File: src/rtl/header_remover_pkg.sv
// Shared types and sizing helpers for the streaming header remover.
package header_remover_pkg;

  // Header capture vs. payload forwarding.
  typedef enum logic [0:0] {
    HDR     = 1'b0,
    PAYLOAD = 1'b1
  } state_t;

  // Number of stream beats that make up one header.
  function automatic int hdr_beats(input int header_size, input int data_width);
    return header_size / data_width;
  endfunction

  // Width of a counter able to hold 0..beats.
  function automatic int cnt_width(input int beats);
    return $clog2(beats + 1);
  endfunction

endpackage

File: src/rtl/avalon_st_if.sv
// Minimal Avalon-ST bundle: data, valid, ready, sop, eop.
interface avalon_st_if #(
  parameter int DATA_WIDTH = 16
);
  logic [DATA_WIDTH-1:0] data;
  logic                  valid;
  logic                  ready;
  logic                  sop;
  logic                  eop;

  modport master (output data, valid, sop, eop, input ready);
  modport slave  (input data, valid, sop, eop, output ready);
endinterface

File: src/rtl/st_pipe_reg.sv
// Single-stage Avalon-ST output register. A held beat (valid && !ready)
// keeps data/sop/eop stable; a new beat may load whenever the stage is
// empty or is being drained in the same cycle.
module st_pipe_reg #(
  parameter int DATA_WIDTH = 16
) (
  input  logic                  clk,
  input  logic                  rst_n,
  input  logic                  load,
  input  logic [DATA_WIDTH-1:0] beat_data,
  input  logic                  beat_sop,
  input  logic                  beat_eop,
  output logic                  can_load,
  input  logic                  ready,
  output logic                  valid,
  output logic [DATA_WIDTH-1:0] data,
  output logic                  sop,
  output logic                  eop
);

  assign can_load = ready || !valid;

  // Load a new beat, or retire the current one once it has been taken.
  always_ff @(posedge clk or negedge rst_n) begin
    if (!rst_n) begin
      valid <= 1'b0;
      data  <= '0;
      sop   <= 1'b0;
      eop   <= 1'b0;
    end else if (load) begin
      // NOTE: sequential state uses non-blocking assignments so every flop
      // samples the pre-edge values regardless of statement order.
      valid <= 1'b1;
      data  <= beat_data;
      sop   <= beat_sop;
      eop   <= beat_eop;
    end else if (ready) begin
      valid <= 1'b0;
    end
  end

endmodule

File: src/rtl/st_header_remover.sv
// Avalon-ST header stripper: captures the first HEADER_SIZE bits of each
// SOP-aligned packet onto header_data (first beat in the MSBs), strobes
// header_valid for one cycle, and forwards the remaining beats with SOP
// moved to the first payload beat.
// Optional: define HEADER_REMOVER_ERR_EN to add an `err` pulse output for
// early-EOP drops and SOP arriving during payload.
module st_header_remover
  import header_remover_pkg::*;
#(
  parameter int DATA_WIDTH  = 16,
  parameter int HEADER_SIZE = 16
) (
  input  logic                   clk,
  input  logic                   rst_n,
  avalon_st_if.slave             data_in,
  output logic [HEADER_SIZE-1:0] header_data,
  output logic                   header_valid,
  avalon_st_if.master            data_out
`ifdef HEADER_REMOVER_ERR_EN
  ,
  output logic                   err
`endif
);

  localparam int HDR_BEATS = hdr_beats(HEADER_SIZE, DATA_WIDTH);
  localparam int CNT_W     = cnt_width(HDR_BEATS);
  localparam logic [CNT_W-1:0] LAST_IDX = CNT_W'(HDR_BEATS - 1);

  if (HEADER_SIZE <= 0 || (HEADER_SIZE % DATA_WIDTH) != 0) begin : g_bad_cfg
    $error("HEADER_SIZE must be a positive multiple of DATA_WIDTH");
  end

  state_t                 state;
  logic [CNT_W-1:0]       cnt;
  logic [CNT_W-1:0]       idx;
  logic [HEADER_SIZE-1:0] hdr_acc;
  logic [HEADER_SIZE-1:0] next_hdr;
  logic                   first_flag;
  logic                   in_ready;
  logic                   accept;
  logic                   hdr_take;
  logic                   hdr_last;
  logic                   pipe_load;
  logic                   pipe_can_load;

  assign data_in.ready = in_ready;

  // Handshake and header-beat decode for the current input beat.
  always_comb begin
    // NOTE: every variable gets a default before any branch so no path
    // leaves one unassigned and a latch is never inferred.
    in_ready  = 1'b1;
    pipe_load = 1'b0;
    if (state == PAYLOAD) in_ready = pipe_can_load;
    accept   = data_in.valid && in_ready;
    // A SOP always (re)starts a header, even mid-payload; otherwise only a
    // header already under way takes more beats.
    hdr_take = accept && (data_in.sop || (state == HDR && cnt != '0));
    idx      = data_in.sop ? '0 : cnt;
    hdr_last = (idx == LAST_IDX);
    next_hdr = (hdr_acc << DATA_WIDTH) | HEADER_SIZE'(data_in.data);
    if (accept && state == PAYLOAD && !data_in.sop) pipe_load = 1'b1;
  end

  // Header assembly, packet state and the one-cycle header strobe.
  always_ff @(posedge clk or negedge rst_n) begin
    if (!rst_n) begin
      state        <= HDR;
      cnt          <= '0;
      hdr_acc      <= '0;
      header_data  <= '0;
      header_valid <= 1'b0;
      first_flag   <= 1'b0;
    end else begin
      header_valid <= 1'b0;
      if (hdr_take) begin
        if (hdr_last) begin
          header_data  <= next_hdr;
          header_valid <= 1'b1;
          cnt          <= '0;
          if (data_in.eop) begin
            state <= HDR;
          end else begin
            state      <= PAYLOAD;
            first_flag <= 1'b1;
          end
        end else if (data_in.eop) begin
          // Packet ended inside its header: drop it silently.
          cnt   <= '0;
          state <= HDR;
        end else begin
          hdr_acc <= next_hdr;
          cnt     <= idx + CNT_W'(1);
          state   <= HDR;
        end
      end else if (pipe_load) begin
        first_flag <= 1'b0;
        if (data_in.eop) state <= HDR;
      end
    end
  end

`ifdef HEADER_REMOVER_ERR_EN
  // Flag a truncated header or a packet cut short by a new SOP.
  always_ff @(posedge clk or negedge rst_n) begin
    if (!rst_n) begin
      err <= 1'b0;
    end else begin
      err <= hdr_take && ((state == PAYLOAD) || (!hdr_last && data_in.eop));
    end
  end
`endif

  st_pipe_reg #(
    .DATA_WIDTH(DATA_WIDTH)
  ) u_pipe (
    .clk      (clk),
    .rst_n    (rst_n),
    .load     (pipe_load),
    .beat_data(data_in.data),
    .beat_sop (first_flag),
    .beat_eop (data_in.eop),
    .can_load (pipe_can_load),
    .ready    (data_out.ready),
    .valid    (data_out.valid),
    .data     (data_out.data),
    .sop      (data_out.sop),
    .eop      (data_out.eop)
  );

endmodule

File: src/flat_wrapper.sv
// flat-port wrapper written by rule: the top's interface ports become plain ports
module st_header_remover_flat import header_remover_pkg::*;
#(
  parameter int DATA_WIDTH  = 16,
  parameter int HEADER_SIZE = 16
)
  (clk, rst_n, header_data, header_valid, data_in_data, data_in_valid, data_in_sop, data_in_eop, data_in_ready, data_out_data, data_out_valid, data_out_sop, data_out_eop, data_out_ready);
  avalon_st_if #(.DATA_WIDTH(DATA_WIDTH)) data_in_i ();
  avalon_st_if #(.DATA_WIDTH(DATA_WIDTH)) data_out_i ();
  input  logic clk;
  input  logic rst_n;
  output logic [HEADER_SIZE-1:0] header_data;
  output logic header_valid;
  input wire logic [$bits(data_in_i.data)-1:0] data_in_data;
  input wire logic [$bits(data_in_i.valid)-1:0] data_in_valid;
  input wire logic [$bits(data_in_i.sop)-1:0] data_in_sop;
  input wire logic [$bits(data_in_i.eop)-1:0] data_in_eop;
  output wire logic [$bits(data_in_i.ready)-1:0] data_in_ready;
  output wire logic [$bits(data_out_i.data)-1:0] data_out_data;
  output wire logic [$bits(data_out_i.valid)-1:0] data_out_valid;
  output wire logic [$bits(data_out_i.sop)-1:0] data_out_sop;
  output wire logic [$bits(data_out_i.eop)-1:0] data_out_eop;
  input wire logic [$bits(data_out_i.ready)-1:0] data_out_ready;
  assign data_in_i.data = data_in_data;
  assign data_in_i.valid = data_in_valid;
  assign data_in_i.sop = data_in_sop;
  assign data_in_i.eop = data_in_eop;
  assign data_in_ready = data_in_i.ready;
  assign data_out_data = data_out_i.data;
  assign data_out_valid = data_out_i.valid;
  assign data_out_sop = data_out_i.sop;
  assign data_out_eop = data_out_i.eop;
  assign data_out_i.ready = data_out_ready;
  st_header_remover #(.DATA_WIDTH(DATA_WIDTH), .HEADER_SIZE(HEADER_SIZE)) u_core (.clk(clk), .rst_n(rst_n), .data_in(data_in_i), .header_data(header_data), .header_valid(header_valid), .data_out(data_out_i));
endmodule
File: config.mk
export PLATFORM = asap7
export DESIGN_NAME = st_header_remover_flat
export DESIGN_NICKNAME = d
export VERILOG_FILES = /design/src/rtl/header_remover_pkg.sv /design/src/rtl/avalon_st_if.sv /design/src/rtl/st_pipe_reg.sv /design/src/rtl/st_header_remover.sv /design/src/flat_wrapper.sv
export SDC_FILE = /design/constraint.sdc
export NUM_CORES = 1
export LEC_CHECK = 0
export CAP_MARGIN = 20
export CORE_ASPECT_RATIO = 0.5
export CORE_MARGIN = 3
export CORE_UTILIZATION = 50
export CORNER = WC
export CTS_CLUSTER_SIZE = 14
export DETAILED_ROUTE_END_ITERATION = 10
export DONT_BUFFER_PORTS = 1
export GPL_TIMING_DRIVEN = 0
export PLACE_DENSITY = 0.68
export RECOVER_POWER = 100
export SLEW_MARGIN = 25
export SYNTH_ARGS = -nofsm -noshare
export SYNTH_HDL_FRONTEND = slang
export SYNTH_SLANG_ARGS = --single-unit
File: constraint.sdc
# times in ps, capacitances in fF
create_clock -name clk -period 370 [get_ports clk]
set_input_delay 37 -clock clk [delete_from_list [all_inputs] [get_ports clk]]
set_output_delay 37 -clock clk [all_outputs]
set_load 1 [all_outputs]
==> results by stage, run 1 <==
Outcome:
- The flow ran to the end, and the final reports show no timing, DRC or antenna violations.

Yosys:
- The most used flip-flop cell after synthesis is DFFASRHQNx1_ASAP7_75t_R.
- The share of synthesized area occupied by flip-flops and latches is 0.5498.
- For this run, the number of Yosys warnings is 1.
- The post-synthesis cell area is 26.20 sq um.
- In the synthesized netlist, the cells that appear most often are 40 x INVx1_ASAP7_75t_R, 38 x DFFASRHQNx1_ASAP7_75t_R, 18 x AND4x1_ASAP7_75t_R, 18 x AOI21x1_ASAP7_75t_R, 17 x AO21x1_ASAP7_75t_R.
- The cell taking the most area after synthesis is DFFASRHQNx1_ASAP7_75t_R.
- The cell count after synthesis is 170.
- By area the synthesized netlist is led by DFFASRHQNx1_ASAP7_75t_R 55%, AOI21x1_ASAP7_75t_R 8.0%, AND4x1_ASAP7_75t_R 7.0%.
- The proportion of register bits with asynchronous set or reset after synthesis is 1.000.
- The synthesized flop and latch total is 38.
- Each instance of the synthesized netlist takes up on average 0.1541 sq um.
- Counting distinct cell types in the post-synthesis netlist gives 21.
- Of the post-synthesis cell area, the dominant cell type holds 0.5498.
- By instance count, the leading cell after synthesis is INVx1_ASAP7_75t_R.

Worst hold path:
- The cell depth of the worst min-delay path is 3.
- The class of the most critical hold timing path is in -> reg.

Worst setup path:
- The depth of the worst register-to-register path is 4.
- For this design, the slowest cell found on the critical path is DFFASRHQNx1_ASAP7_75t_R.
- The data arrival time of the critical path is 409 ps.
- The signal on the critical path passes through NOR2x2, BUFx2, AND4x1, AO21x2.
- Together, buffers and inverters on the worst path number 1.
- Counting buffers and inverters, the worst setup path is 4 cells deep.
- The kind of launch point of the worst setup path is a register.
- STA classifies the critical path endpoint as a register.
- The peak per-stage delay on the critical path is 130 ps.
- The kind of cell adding the most delay to the critical path is flip-flops.
- The required time at the endpoint of the critical path is 420 ps.
- The kind of critical path is reg -> reg.
- Along the worst path, the maximum fanout reaches 10.

Detailed routing:
- The detailed router put a total of 203 microns of wire on M2.
- The initial detailed-routing violation count is 44.
- After detailed routing, the average wire length per cell comes to 2.181 microns.
- The routed layout has 1856 vias.
- The total wire length is 639 microns.
- In the routed layout, each cell is associated on average with a via count of 6.334.
- After detailed routing, the number of remaining DRC violations is 0.
- After detailed routing, the M3 layer carries 273 microns of wire.
- Summed over all nets, wire length on M4 after detailed routing comes to 107 microns.
- The post-detailed-route count of antenna-violating nets is 0.
- The first TritonRoute pass finished after 4 iterations.

Clocking:
- TritonCTS built the clock tree.
- The H-tree depth is 2.
- CTS placed an instance of BUFx2_ASAP7_75t_R at the clock tree root.
- The longest clock path from root to sink contains 2 buffers.
- The clock sink count is 38.
- TritonCTS created 5 clock buffers.
- The insertion delay of the later-clocked pin in the worst-skew pair is 77 ps.
- After clock tree synthesis, the clock-pin slew on the worst setup and hold paths is 51 ps.

Power:
- Summed over all nets, the switching power comes to 76.62 uW.
- The leakage component of the power is 286.9 nW.
- The fraction of power spent switching nets is 0.3139.
- The cell internal power dissipation is 167.2 uW.
- Dividing total power by cell area gives a power density of 7471 nW/um^2.
- The share of total power dissipated in combinational logic is 0.282.
- The maximum ir drop on the vdd rail is 3300 uV.
- The clock network fraction of total power is 0.240.
- The proportion of power drawn by flip-flops and latches is 0.478.

Die:
- Measured along the x axis, the die boundary spans 16.24 microns.
- 59 I/O pins were placed.
- The area enclosed by the die boundary is 180.5 sq um.
- The region available for standard cell placement spans 49.60 sq um.
- The initial utilization of the core area, before any placement, comes to 0.5282.
- The initialized floorplan defines 18 standard-cell rows.
- The die is 11.12 microns tall.

STA:
- The post-layout minimum cycle time is 359.0 ps.
- Adding up every negative setup slack in the final design gives 0 ps.
- Setup violations remaining at the end of the flow were counted as 0.
- The max-slew violation count was 0.
- Setup repair after global routing left no endpoint under its margin.
- At the pin with the least slew margin, the transition time is 193.2 ps.
- The highest attainable clock frequency is 2786 MHz.
- After layout, the worst setup slack is 11.01 ps.
- Measured against its own limit, the worst slew margin works out to 0.3962.
- The final setup skew is 7.205 ps.
- The fraction of the cycle the final worst path needs is 0.9703.
- The final count of hold timing violations came to 0.

Cells and area:
- The utilization after layout is 0.6587.
- Relative to the synthesized area, the layout overhead comes to 24.71%.
- The layout filler cell count is 266.
- The fraction of final layout cells sized beyond drive strength 1 is 0.3268.
- After the last flow step, the layout net total stands at 278.
- The repair_antennas step left the layout with diodes totalling 0.

GRT:
- The via count of the first global-routing pass is 1726.
- The global-route congestion overflow total is 0.
- The global-route wire length before repair is 944 microns.
- The pin count of the biggest net entering global routing is 39.
- The global routing usage summed across all routing layers is 0.04196.

Placement:
- The quantity of I/O buffers inserted on ports is 0.
- OpenSTA, run right after detailed placement, puts the worst setup slack at 17.96 ps.
- Once detailed placement completed, the half-perimeter wirelength came to 493.2 microns.
- The congestion estimate from routability-driven global placement came to 0.5184.

Job:
- The max-cap violation count is 0.
## what timing repair did
| action | 4_1_cts | 5_1_grt |
|---|---|---|
| endpoints found under the hold margin | 73 | 38 |
| setup buffers | 0 | 0 |
| hold buffers | 39 | 3 |
| resized for setup | 0 | 0 |
## cell families after synthesis
kind of cell           Yosys count  share of synthesized area
AO/OA/AOI/OAI                   53                     0.2120
other                            1                   0.001669
buffers and inverters           53                     0.1308
flip-flops                      38                     0.5498
AND/OR/NAND/NOR                 25                     0.1057
## path summary, 6_finish.rpt
kind / endpoint / start / slack, ps
min in group asynchronous: u_core.u_pipe.data[4]$_DFFE_PN0P_ / rst_n / 24
min reg2reg: u_core.u_pipe.data[13]$_DFFE_PN0P_ / u_core.u_pipe.data[13]$_DFFE_PN0P_ / 83
max reg2reg: u_core.u_pipe.data[2]$_DFFE_PN0P_ / u_core.state$_DFFE_PN0P_ / 11
min: u_core.u_pipe.data[2]$_DFFE_PN0P_ / data_in_data[2] / 6
max: u_core.u_pipe.data[2]$_DFFE_PN0P_ / u_core.state$_DFFE_PN0P_ / 11
max in group asynchronous: u_core.header_data[10]$_DFFE_PN0P_ / rst_n / 210
## layout by cell type (no fill, tap or decap)
cell	instances
BUFx2_ASAP7_75t_R	52
INVx1_ASAP7_75t_R	40
DFFASRHQNx1_ASAP7_75t_R	38
TIEHIx1_ASAP7_75t_R	38
AND4x1_ASAP7_75t_R	18
AOI21x1_ASAP7_75t_R	18
AO21x1_ASAP7_75t_R	17
AO21x2_ASAP7_75t_R	15
BUFx3_ASAP7_75t_R	3
BUFx12f_ASAP7_75t_R	2
BUFx6f_ASAP7_75t_R	2
BUFx4f_ASAP7_75t_R	2
NAND2x1_ASAP7_75t_R	2
OA31x2_ASAP7_75t_R	1
AND2x4_ASAP7_75t_R	1
OR2x2_ASAP7_75t_R	1
NOR2x2_ASAP7_75t_R	1
NAND3x2_ASAP7_75t_R	1
AO32x1_ASAP7_75t_R	1
OA21x2_ASAP7_75t_R	1
OR3x1_ASAP7_75t_R	1
BUFx10_ASAP7_75t_R	1
BUFx8_ASAP7_75t_R	1
## state kept, by name, summed over array words and instances (netlist names)
name / flops
u_core.header_data: 16
u_core.u_pipe.sop: 1
u_core.first_flag: 1
u_core.u_pipe.data: 16
u_core.header_valid: 1
u_core.u_pipe.eop: 1
u_core.u_pipe.valid: 1
u_core.state: 1
## worst reg2reg max path: stages, from the launching register on
cell and delay [ps]:
DFFASRHQNx1_ASAP7_75t_R 130, NOR2x2_ASAP7_75t_R 55, BUFx2_ASAP7_75t_R 67, AND4x1_ASAP7_75t_R 55, AO21x2_ASAP7_75t_R 26
## metal layers
metal | GRT usage | part of all wire | vias to the layer above
M1 | - | - | 682
M2 | 0.07452 | 0.32 | 995
M3 | 0.07767 | 0.43 | 141
M4 | 0.03512 | 0.17 | 38
M5 | 0.02043 | 0.083 | 0
M6 | 0 | 0 | 0
M7 | 0 | 0 | -
## power by group through the flow
stage                     combinational [mW]  clock [mW]  sequential, mW
after global placement                0.0602           0           0.119
final                                 0.0689      0.0585           0.117
after detailed placement              0.0607           0           0.119
after floorplan                       0.0517           0           0.118
after CTS                             0.0708      0.0588           0.117
after global routing                  0.0748      0.0614           0.118
## metrics by stage
step / power, mW / instances / hold WS [ps] / area [sq um]
floorplan: 0.1697 / 207 / 8.752 / 27.82
global placement: 0.1791 / 243 / 10.42 / 28.87
detailed placement: 0.1800 / 243 / 10.36 / 28.87
CTS: 0.2464 / 290 / 0.3865 / 32.53
global route: 0.2539 / 293 / 0.1822 / 32.67
finish: 0.2441 / 293 / 6.350 / 32.67
## layout make-up
type / count / area, sq um / area share
tie: 38 / 1.662 / 0.05087
tap: 36 / 1.050 / 0.03213
timing repair buffer: 42 / 3.062 / 0.09371
clock buffer: 8 / 0.8165 / 0.02499
inverter: 40 / 1.750 / 0.05355
multi-input combinational: 78 / 8.325 / 0.2548
sequential: 38 / 14.41 / 0.4409
buffer: 13 / 1.604 / 0.04909
(Power assumes the default switching activity.)
==> run 2: changes to the inputs <==
Settings changed: CTS_CLUSTER_DIAMETER set to 5, RECOVER_POWER 100 to not set.
==> results by stage, run 2 (synthesized netlist as in run 1, its figures left out) <==
Outcome:
- The run finished with clean final reports.

Detailed routing:
- The sum of M3 wire segment lengths after detailed routing is 273 microns.
- The initial detailed-routing violation count is 39.
- The length of routed wiring on M2 is 203 microns.
- Detailed routing inserted a total of 1837 vias.
- The total wire length is 638 microns.
- The count of nets left with antenna violations once routing finished came out at 0.
- The post-detailed-route wirelength per cell is 2.177 microns.
- The first-pass iteration count of the detailed router is 4.
- Detailed routing placed a total of 107 microns of wire on M4.
- Using the TritonRoute via totals, the vias-per-cell ratio works out to 6.270.
- The number of DRC violations after detailed routing is 0.

Clocking:
- Buffers inserted to repair hold after CTS numbered 39.
- Post-CTS timing repair inserted 0 buffers for setup.
- The number of buffers created by CTS is 5.
- Counting along the longest clock path gives a buffer depth of 2.
- The clock sink count is 38.
- The cell at the root of the clock tree is BUFx2_ASAP7_75t_R.
- The H-tree was split into 2 levels.
- The clock transition at the register clock pins on the worst setup and hold paths after CTS is 55 ps.
- The insertion delay of the later-clocked pin in the worst-skew pair is 77 ps.
- The TritonCTS clock tree is built.
- In this run, post-CTS repair resized a total of 0 instances.

STA:
- The count of final setup violators is 0.
- The post-layout minimum cycle time is 358.3 ps.
- The post-route worst setup slack is 11.72 ps.
- Setup repair after global routing left no endpoint under its margin.
- Adding up every negative setup slack in the final design gives 0 ps.
- The max-slew violation count was 0.
- Dividing the final minimum period by the clock period gives 0.9683.
- The final setup skew is 7.994 ps.
- The final count of hold timing violations was 0.
- The highest attainable clock frequency is 2791 MHz.
- Headroom to the max-slew limit came out at 0.5789.
- The slew at the pin closest to its max-slew limit is 134.7 ps.

Worst setup path:
- For the worst setup path, the data required time is 419 ps.
- The launch point of the critical path is u_core.state$_DFFE_PN0P_.
- STA classifies the critical path startpoint as a register.
- The data arrival time of the critical path is 407 ps.
- The critical path is of the reg -> reg type.
- The origin of the critical flop-to-flop path is u_core.state$_DFFE_PN0P_.
- The worst setup path is captured at a register.
- The top fanout value on the critical path is 10.

Cells and area:
- From synthesis to final layout, the design area changed by 25.04%.
- The number of nets in the layout is 278.
- In the layout the commonest cells are 50 x BUFx2_ASAP7_75t_R, 40 x INVx1_ASAP7_75t_R, 38 x DFFASRHQNx1_ASAP7_75t_R, 38 x TIEHIx1_ASAP7_75t_R.
- The count of inserted antenna diode cells is 0.
- In the final layout, the share of cells above drive strength 1 is 0.3268.
- The utilization after layout is 0.6605.
- After filler insertion, the fill cell instance count of the layout stands at 264.
- The largest registers in the layout are u_core.header_data (16), u_core.u_pipe.data (16).
- The commonest non-fill, non-tap cell in the layout is BUFx2_ASAP7_75t_R.

GRT:
- Summed over all layers, the global routing overflow is 0.
- Entering global routing, the biggest net connects 39 pins.
- In the global route stage, overall resource usage came out at 0.04196.
- The via count of the first global-routing pass is 1726.
- The global-route wire length before repair is 944 microns.

Power:
- Summed over all cells, the static leakage comes to 290.2 nW.
- Power spread over the standard cell area amounts to 7468 nW/um^2.
- Across the VDD grid, the largest voltage drop is 3304 uV.

Job:
- The max-cap violation count is 0.

Die:
- The number of top-level design ports is 59.
- The area enclosed by the die boundary is 180.5 sq um.
- The floorplan step set the die width to 16.24 microns.
- The initial standard-cell utilization of the core is 0.5282.
- The placement row count is 18.
- The die is 11.12 microns tall.
- The total area inside the core boundary comes to 49.60 sq um.

Placement:
- The worst setup slack before clock tree synthesis is 17.96 ps.
- The count of buffers added on input and output ports is 0.
- The final HPWL from detailed placement is 493.2 microns.
- The congestion estimate from routability-driven global placement came to 0.5184.

Worst hold path:
- The tightest min-delay check is of the in -> async type.
-- run 2: cell types whose count changed in the layout (fill, tap and decap cells not counted) --
cell | previous run | this run
BUFx6f_ASAP7_75t_R | 2 | 3
BUFx3_ASAP7_75t_R | 3 | 4
BUFx2_ASAP7_75t_R | 52 | 50
-- run 2: worst paths after layout --
| kind | slack [ps] | cells after the start | to |
|---|---|---|---|
| hold / removal | 4 | 3 | u_core.u_pipe.data[4]$_DFFE_PN0P_ |
| setup / recovery | 12 | 5 | u_core.first_flag$_DFFE_PN0P_ |
| setup reg to reg | 12 | 5 | u_core.first_flag$_DFFE_PN0P_ |
| max in group asynchronous | 248 | 4 | u_core.header_data[10]$_DFFE_PN0P_ |
| min in group clk | 6 | 3 | u_core.u_pipe.data[2]$_DFFE_PN0P_ |
| hold reg to reg | 83 | 1 | u_core.u_pipe.data[13]$_DFFE_PN0P_ |
-- run 2: metrics by stage --
step | hold WS (ps) | instances | instance area, sq um | power (mW)
finish | 4.462 | 293 | 32.76 | 0.2447
global route | 0.1822 | 293 | 32.76 | 0.2543
CTS | 0.3865 | 290 | 32.53 | 0.2464
detailed placement | 10.36 | 243 | 28.87 | 0.1800
global placement | 10.42 | 243 | 28.87 | 0.1791
floorplan | 8.752 | 207 | 27.82 | 0.1697
-- run 2: critical path, cell delays in order (launching register included) --
cell                     delay (ps)
DFFASRHQNx1_ASAP7_75t_R         123
NOR2x2_ASAP7_75t_R               59
NAND3x2_ASAP7_75t_R              44
BUFx6f_ASAP7_75t_R               39
AO32x1_ASAP7_75t_R               39
BUFx3_ASAP7_75t_R                25
-- run 2: metal layers --
metal / global-route usage / vias to the layer above / share of wire
M4: 0.03512 / 38 / 0.17
M2: 0.07452 / 984 / 0.32
M3: 0.07767 / 133 / 0.43
M1: - / 682 / -
M7: 0 / - / 0
M6: 0 / 0 / 0
M5: 0.02043 / 0 / 0.083
-- run 2: layout make-up --
type / instances / area, sq um / share of cell area
plain buffers: 13 / 1.677 / 0.05118
clock buffers: 8 / 0.8165 / 0.02492
inverters: 40 / 1.750 / 0.05340
multi-input cells: 78 / 8.325 / 0.2541
flip-flops and latches: 38 / 14.41 / 0.4397
well taps: 36 / 1.050 / 0.03204
tie cells: 38 / 1.662 / 0.05073
repair buffers: 42 / 3.076 / 0.09390
-- run 2: report_power, final --
| group | leakage, nW | internal [mW] | switching (mW) |
|---|---|---|---|
| sequential | 88.4 | 0.106 | 0.0101 |
| combinational | 189 | 0.0323 | 0.0368 |
| clock | 13.2 | 0.0288 | 0.0299 |
==> run 3: changes to the inputs <==
Settings changed: CORE_ASPECT_RATIO 0.5 to 0.6.
==> results by stage, run 3 (synthesized netlist as in run 1, its figures left out) <==
Detailed routing:
- The sum of M3 wire segment lengths after detailed routing is 270 microns.
- The length of routed wiring on M2 is 217 microns.
- Once detail routing completed, the nets flagged for antenna violations numbered 0.
- The first-pass iteration count of the detailed router is 4.
- Detailed routing placed a total of 118 microns of wire on M4.
- The initial detailed-routing violation count is 19.
- Summed over all layers, the routed wires come to 662 microns.
- In the routed design, unresolved DRC markers number 0.
- Dividing the detail-routed wire length by the instance count gives 2.267 microns.
- The average via count per standard cell is 6.356.
- The routed layout has 1856 vias.

Cells and area:
- The final standard cell count with taps included and fillers excluded is 292.
- The number of antenna diodes in the final layout is 0.
- The commonest non-fill, non-tap cell in the layout is BUFx2_ASAP7_75t_R.
- Compared with the post-synthesis result, the final layout area differs by 24.43%.
- For this run, the post-layout net count is 275.
- The top cell types in the final layout, fill and taps aside, are 47 x BUFx2_ASAP7_75t_R, 40 x INVx1_ASAP7_75t_R, 38 x DFFASRHQNx1_ASAP7_75t_R, 38 x TIEHIx1_ASAP7_75t_R.
- The fraction of final layout cells sized beyond drive strength 1 is 0.3189.
- In the final layout, the registers with the most flip-flops are u_core.header_data (16), u_core.u_pipe.data (16).
- The layout filler cell count is 247.

GRT:
- The pin count of the biggest net entering global routing is 39.
- The first global-routing pass estimated 1.014 mm of wire.
- The global routing usage summed across all routing layers is 0.04520.
- The global-route congestion overflow total is 0.
- The via count of the first global-routing pass was 1838.

STA:
- The post-layout minimum cycle time is 360.6 ps.
- The fraction of the cycle the final worst path needs is 0.9747.
- Clock skew on the completed layout was measured at 8.897 ps.
- Final hold analysis gives a worst-case slack of 4.076 ps.
- Setup slack on the critical path of the routed design comes to 9.357 ps.
- Setup repair after global routing left no endpoint under its margin.
- Measured against its own limit, the worst slew margin works out to 0.4668.
- The final count of hold timing violations is 0.
- For the pin with the worst max-slew slack, the measured transition is 170.6 ps.
- The max-slew violation count came to 0.
- Summed over all failing endpoints, the final setup total negative slack is 0 ps.
- The count of final setup violators is 0.
- The highest attainable clock frequency is 2773 MHz.

Die:
- The area of the placeable core is 47.65 sq um.
- The die is 11.61 microns tall.
- In this run the horizontal extent of the chip is 15.35 microns.
- The number of top-level design ports is 59.
- The floorplan step defined a die boundary enclosing 178.1 sq um.
- The floorplan has 19 rows.
- The initial utilization of the core area, before any placement, comes to 0.5499.

Placement:
- OpenSTA, run right after detailed placement, puts the worst setup slack at 22.45 ps.
- The number of placed instances, taps included, is 245.
- The HPWL after detailed placement is 521.5 microns.
- Buffers placed on the I/O ports in this run total 0.
- The routability congestion estimate from global placement is 0.5212.

Worst setup path:
- The top fanout value on the critical path is 10.
- The critical path in this run is classified as reg -> reg.
- The nature of the critical path endpoint is a register.
- The required time at the endpoint of the critical path is 419 ps.
- The kind of launch point of the worst setup path is a register.
- STA puts the critical path data arrival time at 409 ps.

Power:
- In this run the power density over the cells is 7514 nW/um^2.
- The leakage component of the power is 287.4 nW.
- The combinational share of power is 0.284.
- The clock network fraction of total power is 0.239.
- For this design the total switching power over the nets is 77.43 uW.
- Of the total power, registers draw 0.477.
- The design draws 244.9 uW.
- The maximum ir drop on the vdd rail is 3146 uV.
- The fraction of power spent switching nets is 0.3161.
- Cell internal power was estimated by the tool at 167.2 uW.

Clocking:
- Clock tree synthesis found a total of 38 sinks.
- Clock tree synthesis inserted a total of 5 buffers.
- CTS placed an instance of BUFx2_ASAP7_75t_R at the clock tree root.
- The clock transition at the register clock pins on the worst setup and hold paths after CTS is 54 ps.
- The H-tree depth is 2.
- The TritonCTS clock tree is built.
- The post-cts resize count is 0.
- The insertion delay of the later-clocked pin in the worst-skew pair is 78 ps.
- The hold-fix buffer count after cts is 35.
- Counting along the longest clock path gives a buffer depth of 2.
- Post-CTS timing repair inserted 0 buffers for setup.

Worst hold path:
- The class of the most critical hold timing path is in -> reg.

Outcome:
- The run finished with clean final reports.

Job:
- Max-cap violations in this run came to 0.
## run 3: per-stage QoR
| stage | cell area, sq um | util |
|---|---|---|
| after detailed placement | 28.93 | 0.6071 |
| after CTS | 32.29 | 0.6778 |
| final | 32.60 | 0.6842 |
| after floorplan | 27.82 | - |
| after global placement | 28.93 | 0.6071 |
| after global routing | 32.60 | 0.6842 |
## run 3: per-layer routing
metal / vias to the layer above / share of wire / global-route usage
M4: 37 / 0.18 / 0.03783
M5: 0 / 0.085 / 0.02088
M3: 159 / 0.41 / 0.07770
M1: 676 / - / -
M2: 984 / 0.33 / 0.08852
M7: - / 0 / 0
M6: 0 / 0 / 0
## run 3: final timing paths
| check | endpoint | slack (ps) | cells past startpoint | start |
|---|---|---|---|---|
| max reg2reg | u_core.header_data[6]$_DFFE_PN0P_ | 9 | 6 | u_core.state$_DFFE_PN0P_ |
| min in group asynchronous | u_core.header_data[12]$_DFFE_PN0P_ | 16 | 3 | rst_n |
| max in group asynchronous | u_core.header_data[8]$_DFFE_PN0P_ | 249 | 4 | rst_n |
| max | u_core.header_data[6]$_DFFE_PN0P_ | 9 | 6 | u_core.state$_DFFE_PN0P_ |
| min reg2reg | u_core.u_pipe.sop$_DFFE_PN0P_ | 84 | 1 | u_core.u_pipe.sop$_DFFE_PN0P_ |
| min | u_core.u_pipe.data[0]$_DFFE_PN0P_ | 4 | 3 | data_in_data[0] |
## run 3: power by group through the flow
stage	sequential (mW)	combinational (mW)	clock (mW)
after floorplan	0.118	0.0517	0
after global placement	0.119	0.0601	0
after detailed placement	0.119	0.0610	0
after CTS	0.117	0.0708	0.0590
after global routing	0.118	0.0753	0.0625
final	0.117	0.0695	0.0585
## run 3: layout make-up
class                   count  area (sq um)  share of cell area
multi-input cells          78         8.325              0.2554
well taps                  38         1.108             0.03399
inverters                  40         1.750             0.05367
clock buffers               8        0.8165             0.02504
repair buffers             39         2.858             0.08766
tie cells                  38         1.662             0.05098
plain buffers              13         1.677             0.05143
flip-flops and latches     38         14.41              0.4419
## run 3: worst max-delay path, stage by stage (launching register included)
cell and delay, ps:
DFFASRHQNx1_ASAP7_75t_R 129, OA31x2_ASAP7_75t_R 48, BUFx6f_ASAP7_75t_R 35, BUFx4f_ASAP7_75t_R 44
AOI21x1_ASAP7_75t_R 22, AO21x1_ASAP7_75t_R 27, BUFx2_ASAP7_75t_R 25
